--- config.mk ---
export PLATFORM = ihp-sg13g2
export DESIGN_NAME = jtag_tap_controller
export DESIGN_NICKNAME = d
export VERILOG_FILES = /design/src/rtl/jtag_tap_controller.sv
export SDC_FILE = /design/constraint.sdc
export NUM_CORES = 1
export LEC_CHECK = 0
export ABC_AREA = 0
export BUFFER_PORTS_ARGS = -buffer_cell sg13g2_buf_2
export CORE_AREA = 20 20 150 153
export DETAILED_ROUTE_END_ITERATION = 8
export DIE_AREA = 0 0 170 173
export SLEW_MARGIN = 25
export SYNTH_ARGS = -nofsm -noshare
export SYNTH_HDL_FRONTEND = slang
export SYNTH_SLANG_ARGS = --single-unit
--- constraint.sdc ---
create_clock -name TCK -period 1.5 [get_ports TCK]
set_input_delay 0.225 -clock TCK [delete_from_list [all_inputs] [get_ports TCK]]
set_output_delay 0.225 -clock TCK [all_outputs]
set_load 0.05 [all_outputs]
--- src/rtl/jtag_tap_controller.sv ---
// 1149.1 TAP controller: TMS-decoded 16-state FSM, 2-bit IR, BYPASS/IDCODE DRs,
// falling-edge strobes for an external boundary-scan chain and a registered TDO mux.
module jtag_tap_controller #(
   parameter logic [31:0] IDCODE = 32'h1000_0001
) (
   input  logic       TCK,
   input  logic       TRST_n,
   input  logic       TMS,
   input  logic       TDI,
   input  logic       bsr_tdo,
   output logic       TDO,
   output logic       TDO_en,
   output logic       ShiftDR,
   output logic       ClockDR,
   output logic       UpdateDR,
   output logic       Mode,
   output logic [3:0] tap_state
);

   typedef enum logic [3:0] {
      TLR    = 4'd0,  RTI    = 4'd1,
      SEL_DR = 4'd2,  CAP_DR = 4'd3,  SH_DR  = 4'd4,  EX1_DR = 4'd5,
      PAU_DR = 4'd6,  EX2_DR = 4'd7,  UPD_DR = 4'd8,
      SEL_IR = 4'd9,  CAP_IR = 4'd10, SH_IR  = 4'd11, EX1_IR = 4'd12,
      PAU_IR = 4'd13, EX2_IR = 4'd14, UPD_IR = 4'd15
   } state_t;

   localparam logic [1:0] I_EXTEST = 2'b00;
   localparam logic [1:0] I_IDCODE = 2'b10;
   localparam logic [1:0] I_BYPASS = 2'b11;

   state_t      state, state_nx;
   logic [1:0]  ir_sh, ir_lat, ir;
   logic [31:0] id_sh;
   logic        byp, cdr_en, bsr_sel, tdo_nx;

   always_ff @(posedge TCK or negedge TRST_n) begin
      if (!TRST_n) state <= TLR;
      else         state <= state_nx;
   end

   always_comb begin
      state_nx = state;
      case (state)
         TLR:    state_nx = TMS ? TLR    : RTI;
         RTI:    state_nx = TMS ? SEL_DR : RTI;
         SEL_DR: state_nx = TMS ? SEL_IR : CAP_DR;
         CAP_DR: state_nx = TMS ? EX1_DR : SH_DR;
         SH_DR:  state_nx = TMS ? EX1_DR : SH_DR;
         EX1_DR: state_nx = TMS ? UPD_DR : PAU_DR;
         PAU_DR: state_nx = TMS ? EX2_DR : PAU_DR;
         EX2_DR: state_nx = TMS ? UPD_DR : SH_DR;
         UPD_DR: state_nx = TMS ? SEL_DR : RTI;
         SEL_IR: state_nx = TMS ? TLR    : CAP_IR;
         CAP_IR: state_nx = TMS ? EX1_IR : SH_IR;
         SH_IR:  state_nx = TMS ? EX1_IR : SH_IR;
         EX1_IR: state_nx = TMS ? UPD_IR : PAU_IR;
         PAU_IR: state_nx = TMS ? EX2_IR : PAU_IR;
         EX2_IR: state_nx = TMS ? UPD_IR : SH_IR;
         UPD_IR: state_nx = TMS ? SEL_DR : RTI;
      endcase
   end

   // The latch itself reloads on the falling edge; masking it in TLR makes the
   // IDCODE default (and Mode=0) visible from the rising edge that enters TLR.
   assign ir        = (state == TLR) ? I_IDCODE : ir_lat;
   assign bsr_sel   = ~ir[1];
   assign Mode      = (ir == I_EXTEST);
   assign tap_state = state;
   assign ClockDR   = TCK & cdr_en;

   always_ff @(posedge TCK or negedge TRST_n) begin
      if (!TRST_n) begin
         ir_sh <= 2'b01;
         id_sh <= IDCODE;
         byp   <= 1'b0;
      end else begin
         if (state == CAP_IR)     ir_sh <= 2'b01;
         else if (state == SH_IR) ir_sh <= {TDI, ir_sh[1]};
         if (state == CAP_DR) begin
            if (ir == I_IDCODE) id_sh <= IDCODE;
            if (ir == I_BYPASS) byp   <= 1'b0;
         end else if (state == SH_DR) begin
            if (ir == I_IDCODE) id_sh <= {TDI, id_sh[31:1]};
            if (ir == I_BYPASS) byp   <= TDI;
         end
      end
   end

   always_comb begin
      tdo_nx = 1'b0;
      if (state == SH_IR) begin
         tdo_nx = ir_sh[0];
      end else if (state == SH_DR) begin
         if (bsr_sel)             tdo_nx = bsr_tdo;
         else if (ir == I_IDCODE) tdo_nx = id_sh[0];
         else                     tdo_nx = byp;
      end
   end

   // cdr_en only moves while TCK is low, so the ClockDR AND gate cannot glitch.
   always_ff @(negedge TCK or negedge TRST_n) begin
      if (!TRST_n) begin
         ir_lat   <= I_IDCODE;
         ShiftDR  <= 1'b0;
         cdr_en   <= 1'b0;
         UpdateDR <= 1'b0;
         TDO      <= 1'b0;
         TDO_en   <= 1'b0;
      end else begin
         if (state == TLR)         ir_lat <= I_IDCODE;
         else if (state == UPD_IR) ir_lat <= ir_sh;
         ShiftDR  <= bsr_sel && (state == SH_DR);
         cdr_en   <= bsr_sel && ((state == CAP_DR) || (state == SH_DR));
         UpdateDR <= bsr_sel && (state == UPD_DR);
         TDO_en   <= (state == SH_IR) || (state == SH_DR);
         TDO      <= tdo_nx;
      end
   end

endmodule

==> results of run 1 <==
-- worst max-delay path: stages, from the launching register on --
cell,delay (ns)
dfrbpq_1,0.17
buf_2,0.08
inv_2,0.03
nand2_2,0.04
a21oi_2,0.08
buf_8,0.10
-- flip-flops by register name (all words and copies together), names as in the netlist, 2 cells and up --
register   flops
id_sh         32
tap_state      4
ir_lat         2
ir_sh          2
-- cell usage in the layout, fill, tap and decap left out --
cell / n
buf_1: 40
dfrbpq_1: 38
mux2_1: 33
and2_1: 30
buf_2: 16
buf_4: 13
inv_1: 12
a21oi_1: 12
nand2_1: 11
dfrbpq_2: 8
o21ai_1: 8
buf_8: 8
nor2_1: 6
nor2b_1: 6
nand2b_1: 6
nor3_1: 5
buf_16: 5
a22oi_1: 4
nor2_2: 2
and4_1: 2
nor2b_2: 2
nand2_2: 2
and2_2: 1
xor2_1: 1
nand3_1: 1
nor3_2: 1
and3_1: 1
inv_2: 1
a21oi_2: 1
a21o_1: 1
a221oi_1: 1
or4_1: 1
nor4_2: 1
-- area by class of cell --
cell class                      count  area (um^2)
Inverter                            4        23.59
Multi-Input combinational cell    139         1613
Clock buffer                       16        219.5
Fill cell                        1098        11660
Clock inverter                      9        48.99
Timing Repair Buffer               66        820.1
Sequential cell                    46         2268
-- final timing paths --
| kind | to | slack, ns | depth (start not counted) |
|---|---|---|---|
| max | Mode | -0.27 | 5 |
| min | ir_sh[0] | 0.1 | 1 |
| max reg2reg | id_sh[29] | -0.19 | 5 |
| min reg2reg | ir_sh[1] | 0.30 | 2 |
| max in group asynchronous | cdr_en | 0.47 | 2 |
| min in group TCK | ir_sh[1] | 0.10 | 3 |
-- through the flow --
step                      hold WS (ns)  setup slack, ns  TNS (ns)
after floorplan                 0.2685         -0.08807    -2.744
after global placement          0.2907         -0.07724    -2.377
after detailed placement        0.2949          -0.1134    -3.330
after CTS                      0.08574          -0.2874    -6.075
after global routing           0.07428          -0.3384    -7.896
final                          0.09506          -0.2718    -6.212
-- cells by family (layout without fill, tap and decap cells) --
group,count (synthesis),in the layout,share of synthesized area (%)
AO/OA/AOI/OAI,27,27,6.282
multiplexers,33,33,14.40
AND/OR/NAND/NOR,78,78,16.81
flip-flops,46,46,54.21
XOR/XNOR,1,1,0.3492
buffers and inverters,21,95,7.944
-- timing repair --
action / CTS / global route
setup buffers: 9 / 9
resized for setup: 32 / 10
setup endpoints to repair: 41 / 46
pin swaps: 4 / 6
-- power by group --
group / internal (mW) / switching, mW / total (mW)
Clock: 0.334 / 0.311 / 0.646
Combinational: 0.937 / 0.724 / 1.66
Sequential: 2.08 / 0.110 / 2.19
-- metal layers --
metal	GRT usage, %	share of wire, %
Metal2	7.506	53
Metal3	4.674	44
Metal4	0.1066	2.5
Metal5	0	0
==> results.py, run 1 <==
metrics = {
    "global_routing": {
        "grt_first_pass_wirelength_mm": 9.770,
        "antenna_found_initial": 0,
        "grt.overflow.total": 0,
        "grt_usage_pct": 2.994,
        "grt_pass1_vias": 1645,
        "grt_max_degree": 9,
    },
    "timing": {
        "setup_viol": 40,
        "slew_headroom_pct": 91.36,
        "drv_fanout": 0,
        "rsz0062_at_grt": "true",
        "fin_skew_ns": 0.02396,
        "hold_violations": 0,
        "tightest_slew_ns": 0.2167,
        "final_max_slew_viol_count": 0,
        "setup_ws_ns": -0.2718,
    },
    "power_and_ir_drop": {
        "power_density_nw_per_um2": 900.7,
        "p_total_mw": 4.497,
        "p_leak_nw": 760.5,
        "peakVddDrop_mv": 8.990,
    },
    "synthesis": {
        "yosysSeqAreaShare_pct": 54.21,
        "yosysTopAreaCell": "dfrbpq_1",
        "yosysWarnings": 1,
        "synth.most_common_cell": "dfrbpq_1",
        "syn_avg_cell_area_um2": 20.18,
        "syn_area_um2": 4157,
        "synthCells": 206,
        "synth_top_area_share_pct": 54.21,
        "synthFlopType": "dfrbpq_1",
        "yosys-top-cells-area": "dfrbpq_1, mux2_1, and2_1, buf_16, a21oi_1",
        "yosys_register_bits": 46,
        "synth_common_cells": "dfrbpq_1, mux2_1, and2_1",
        "syn_nets": 211,
        "ys_types": 27,
    },
    "routing": {
        "antenna_left": 0,
        "dr.first_iter.drc_count": 76,
        "via_per_inst": 5.729,
        "wl_metal4_um": 154,
        "wire_per_inst_um": 22.06,
        "drc": 0,
        "via_count": 1604,
        "wl_metal3_mm": 2.748,
        "wl_metal2_mm": 3.274,
        "routed_wl_mm": 6.177,
        "drt-pass1-iter-count": 4,
    },
    "run_status": {
        "status": "finished, violations left",
        "violations": "setup timing",
    },
    "place": {
        "dp.cells": 239,
        "gp_congestion": 0.4637,
        "dpl.hpwl_mm": 4.230,
        "portBuffers": 14,
        "placed_area_um2": 4291,
    },
    "floorplan": {
        "initial_core_util_pct": 24.96,
        "coreArea_um2": 16660,
        "n_tap_cell": 0,
        "ios": 15,
        "die_h_um": 173,
        "die_w_um": 170,
        "dieArea_um2": 29410,
        "rows": 34,
    },
    "worst_setup_path": {
        "crit_required_ns": 1.27,
        "worst_setup_path_start_kind": "flip-flop",
        "endpoint_kind": "output port",
        "crit_start": "ir_lat[0]",
        "r2r-start": "ir_lat[1]",
        "criticalPathCategory": "flip-flop to output port",
        "cp.arrival_ns": 1.55,
        "path_max_fanout": 2,
    },
    "hold_path": {
        "worstHoldPathType": "input port to async pin",
    },
    "layout": {
        "stdcell_area_um2": 4993,
        "drive_gt1_share_pct": 21.79,
        "area_growth_syn_to_layout_pct": 20.12,
        "nNetsFinal": 282,
        "antenna_cells": 0,
        "fin_cells": 280,
        "final_core_util_pct": 29.98,
    },
    "clocking": {
        "cts_hold_buf": 0,
        "insertion_delay_ns": 0.31,
        "path_clk_slew_ns": 0.05,
        "cts_tree": "done",
    },
    "job": {
        "cap_violations": 0,
    },
}
Note: power is estimated with default switching activity, not from simulation.
==> run 2, diff against run 1 <==
- PLACE_DENSITY: default -> 0.45
==> run 2 against run 1 <==
  * The run still ends with setup timing unresolved
  * Clock skew increased by 0.0016 ns
  * Highest routed layer unchanged
  * Largest cell class unchanged
  * Power decreased by 0.86%
  * Setup slack got worse by 0.030 ns
  * Worst hold slack improved by 0.0085 ns
  * Non-clock buffer count decreased by 5
==> results.py, run 2 (synthesized netlist as in run 1, its figures left out) <==
metrics = {
    "routing": {
        "antenna_left": 0,
        "via_count": 1568,
        "drt-pass1-iter-count": 4,
        "via_per_inst": 5.661,
        "dr.first_iter.drc_count": 66,
        "routed_wl_mm": 6.230,
        "drc": 0,
        "wire_per_inst_um": 22.49,
    },
    "power_and_ir_drop": {
        "p_seq_share_pct": 49.1,
        "peakVddDrop_mv": 7.486,
        "cellInternalPower_mw": 3.305,
        "power_density_nw_per_um2": 898.5,
        "clkPwrFrac_pct": 15.2,
        "p_leak_nw": 758.1,
        "pwr-share-comb_pct": 35.7,
        "switching_share_pct": 25.86,
        "p_total_mw": 4.459,
        "switching_power_mw": 1.153,
    },
    "clocking": {
        "cts_hold_buf": 0,
        "insertion_delay_ns": 0.32,
        "cts_tree": "done",
        "path_clk_slew_ns": 0.04,
    },
    "worst_setup_path": {
        "criticalPathCategory": "flip-flop to output port",
        "endpoint_kind": "output port",
        "crit_required_ns": 1.27,
        "cp.arrival_ns": 1.58,
        "path_max_fanout": 2,
        "worst_setup_path_start_kind": "flip-flop",
    },
    "timing": {
        "setup_viol": 40,
        "drv_fanout": 0,
        "rsz0062_at_grt": "true",
        "fin_skew_ns": 0.02555,
        "slew_headroom_pct": 91.14,
        "hold_violations": 0,
        "final_max_slew_viol_count": 0,
        "tightest_slew_ns": 0.2223,
        "setup_ws_ns": -0.3020,
    },
    "global_routing": {
        "grt_max_degree": 9,
        "grt_usage_pct": 3.109,
        "grt_pass1_vias": 1698,
        "antenna_found_initial": 0,
        "grt.overflow.total": 0,
        "grt_first_pass_wirelength_mm": 10.07,
    },
    "job": {
        "cap_violations": 0,
    },
    "floorplan": {
        "ios": 15,
        "die_w_um": 170,
        "initial_core_util_pct": 24.96,
        "rows": 34,
        "die_h_um": 173,
        "n_tap_cell": 0,
        "coreArea_um2": 16660,
        "dieArea_um2": 29410,
    },
    "place": {
        "dp.cells": 244,
        "portBuffers": 14,
        "dpl.hpwl_mm": 4.245,
        "gp_congestion": 0.4531,
        "dp_slack_ns": -0.09705,
    },
    "run_status": {
        "violations": "setup timing",
        "status": "finished, violations left",
    },
    "layout": {
        "mostFrequentLayoutCells": "buf_1, dfrbpq_1, mux2_1",
        "area_growth_syn_to_layout_pct": 19.38,
        "nNetsFinal": 277,
        "fin_cells": 277,
        "n_fill_cell": 1112,
        "largest_reg_flops": 32,
        "regMostFlops": "id_sh",
        "drive_gt1_share_pct": 21.66,
        "antenna_cells": 0,
        "layout_commonest_cell": "buf_1",
    },
    "hold_path": {
        "worstHoldPathType": "input port to flip-flop",
    },
}
==> run 2: path summary, 6_finish.rpt <==
kind                       slack, ns  depth (start not counted)       from        end
setup / recovery               -0.30                          5  ir_lat[0]       Mode
hold / removal                  0.10                          3        TDI   ir_sh[1]
setup reg to reg               -0.17                          6  ir_lat[0]  id_sh[10]
hold reg to reg                 0.31                          2   ir_sh[1]   ir_sh[1]
max in group asynchronous       0.49                          2     TRST_n        TDO
min in group asynchronous       0.13                          1     TRST_n        byp
==> run 2: repair_timing <==
item / in CTS / in global routing
gates cloned: 0 / 0
endpoints found under the setup margin: 40 / 44
resized for setup: 29 / 13
setup buffers: 4 / 4
pin swaps: 1 / 4
==> run 2: final cells by class <==
class | count | area, um^2 | area share (%)
Clock buffer | 18 | 234.1 | 4.717
Clock inverter | 9 | 48.99 | 0.9872
Inverter | 4 | 25.40 | 0.5119
Multi-Input combinational cell | 139 | 1642 | 33.09
Sequential cell | 46 | 2264 | 45.63
Timing Repair Buffer | 61 | 747.5 | 15.06
==> run 2: worst max-delay path, stage by stage (launching register included) <==
cell      delay [ns]
dfrbpq_1        0.18
buf_2           0.08
inv_2           0.03
nand2_2         0.04
a21oi_2         0.09
buf_8           0.11
==> run 2: metrics by stage <==
| stage | area, um^2 | TNS (ns) | hold slack (ns) | util (%) |
|---|---|---|---|---|
| after detailed placement | 4331 | -2.806 | 0.2965 | 26.00 |
| after floorplan | 4235 | -2.744 | 0.2685 | - |
| after global routing | 4962 | -6.900 | 0.07542 | 29.79 |
| final | 4962 | -5.662 | 0.1036 | 29.79 |
| after global placement | 4331 | -2.583 | 0.2932 | 26.00 |
| after CTS | 4870 | -4.424 | 0.09359 | 29.24 |
==> run 2: power by group through the flow <==
stage | logic [mW] | clock network [mW] | registers (mW)
2_1_floorplan | 1.16 | 0.0235 | 2.29
3_3_place_gp | 1.28 | 0.0237 | 2.21
3_5_place_dp | 1.28 | 0.0237 | 2.21
4_1_cts | 1.55 | 0.699 | 2.19
5_1_grt | 1.71 | 0.756 | 2.21
6_report | 1.59 | 0.678 | 2.19
==> run 2: per-layer routing <==
| layer | track usage [%] | up-vias | wire (um) |
|---|---|---|---|
| Metal4 | 0 | 0 | 9 |
| Metal3 | 4.519 | 6 | 2616 |
| Metal1 | - | 870 | - |
| Metal2 | 8.328 | 692 | 3605 |
| Metal5 | 0 | - | 0 |
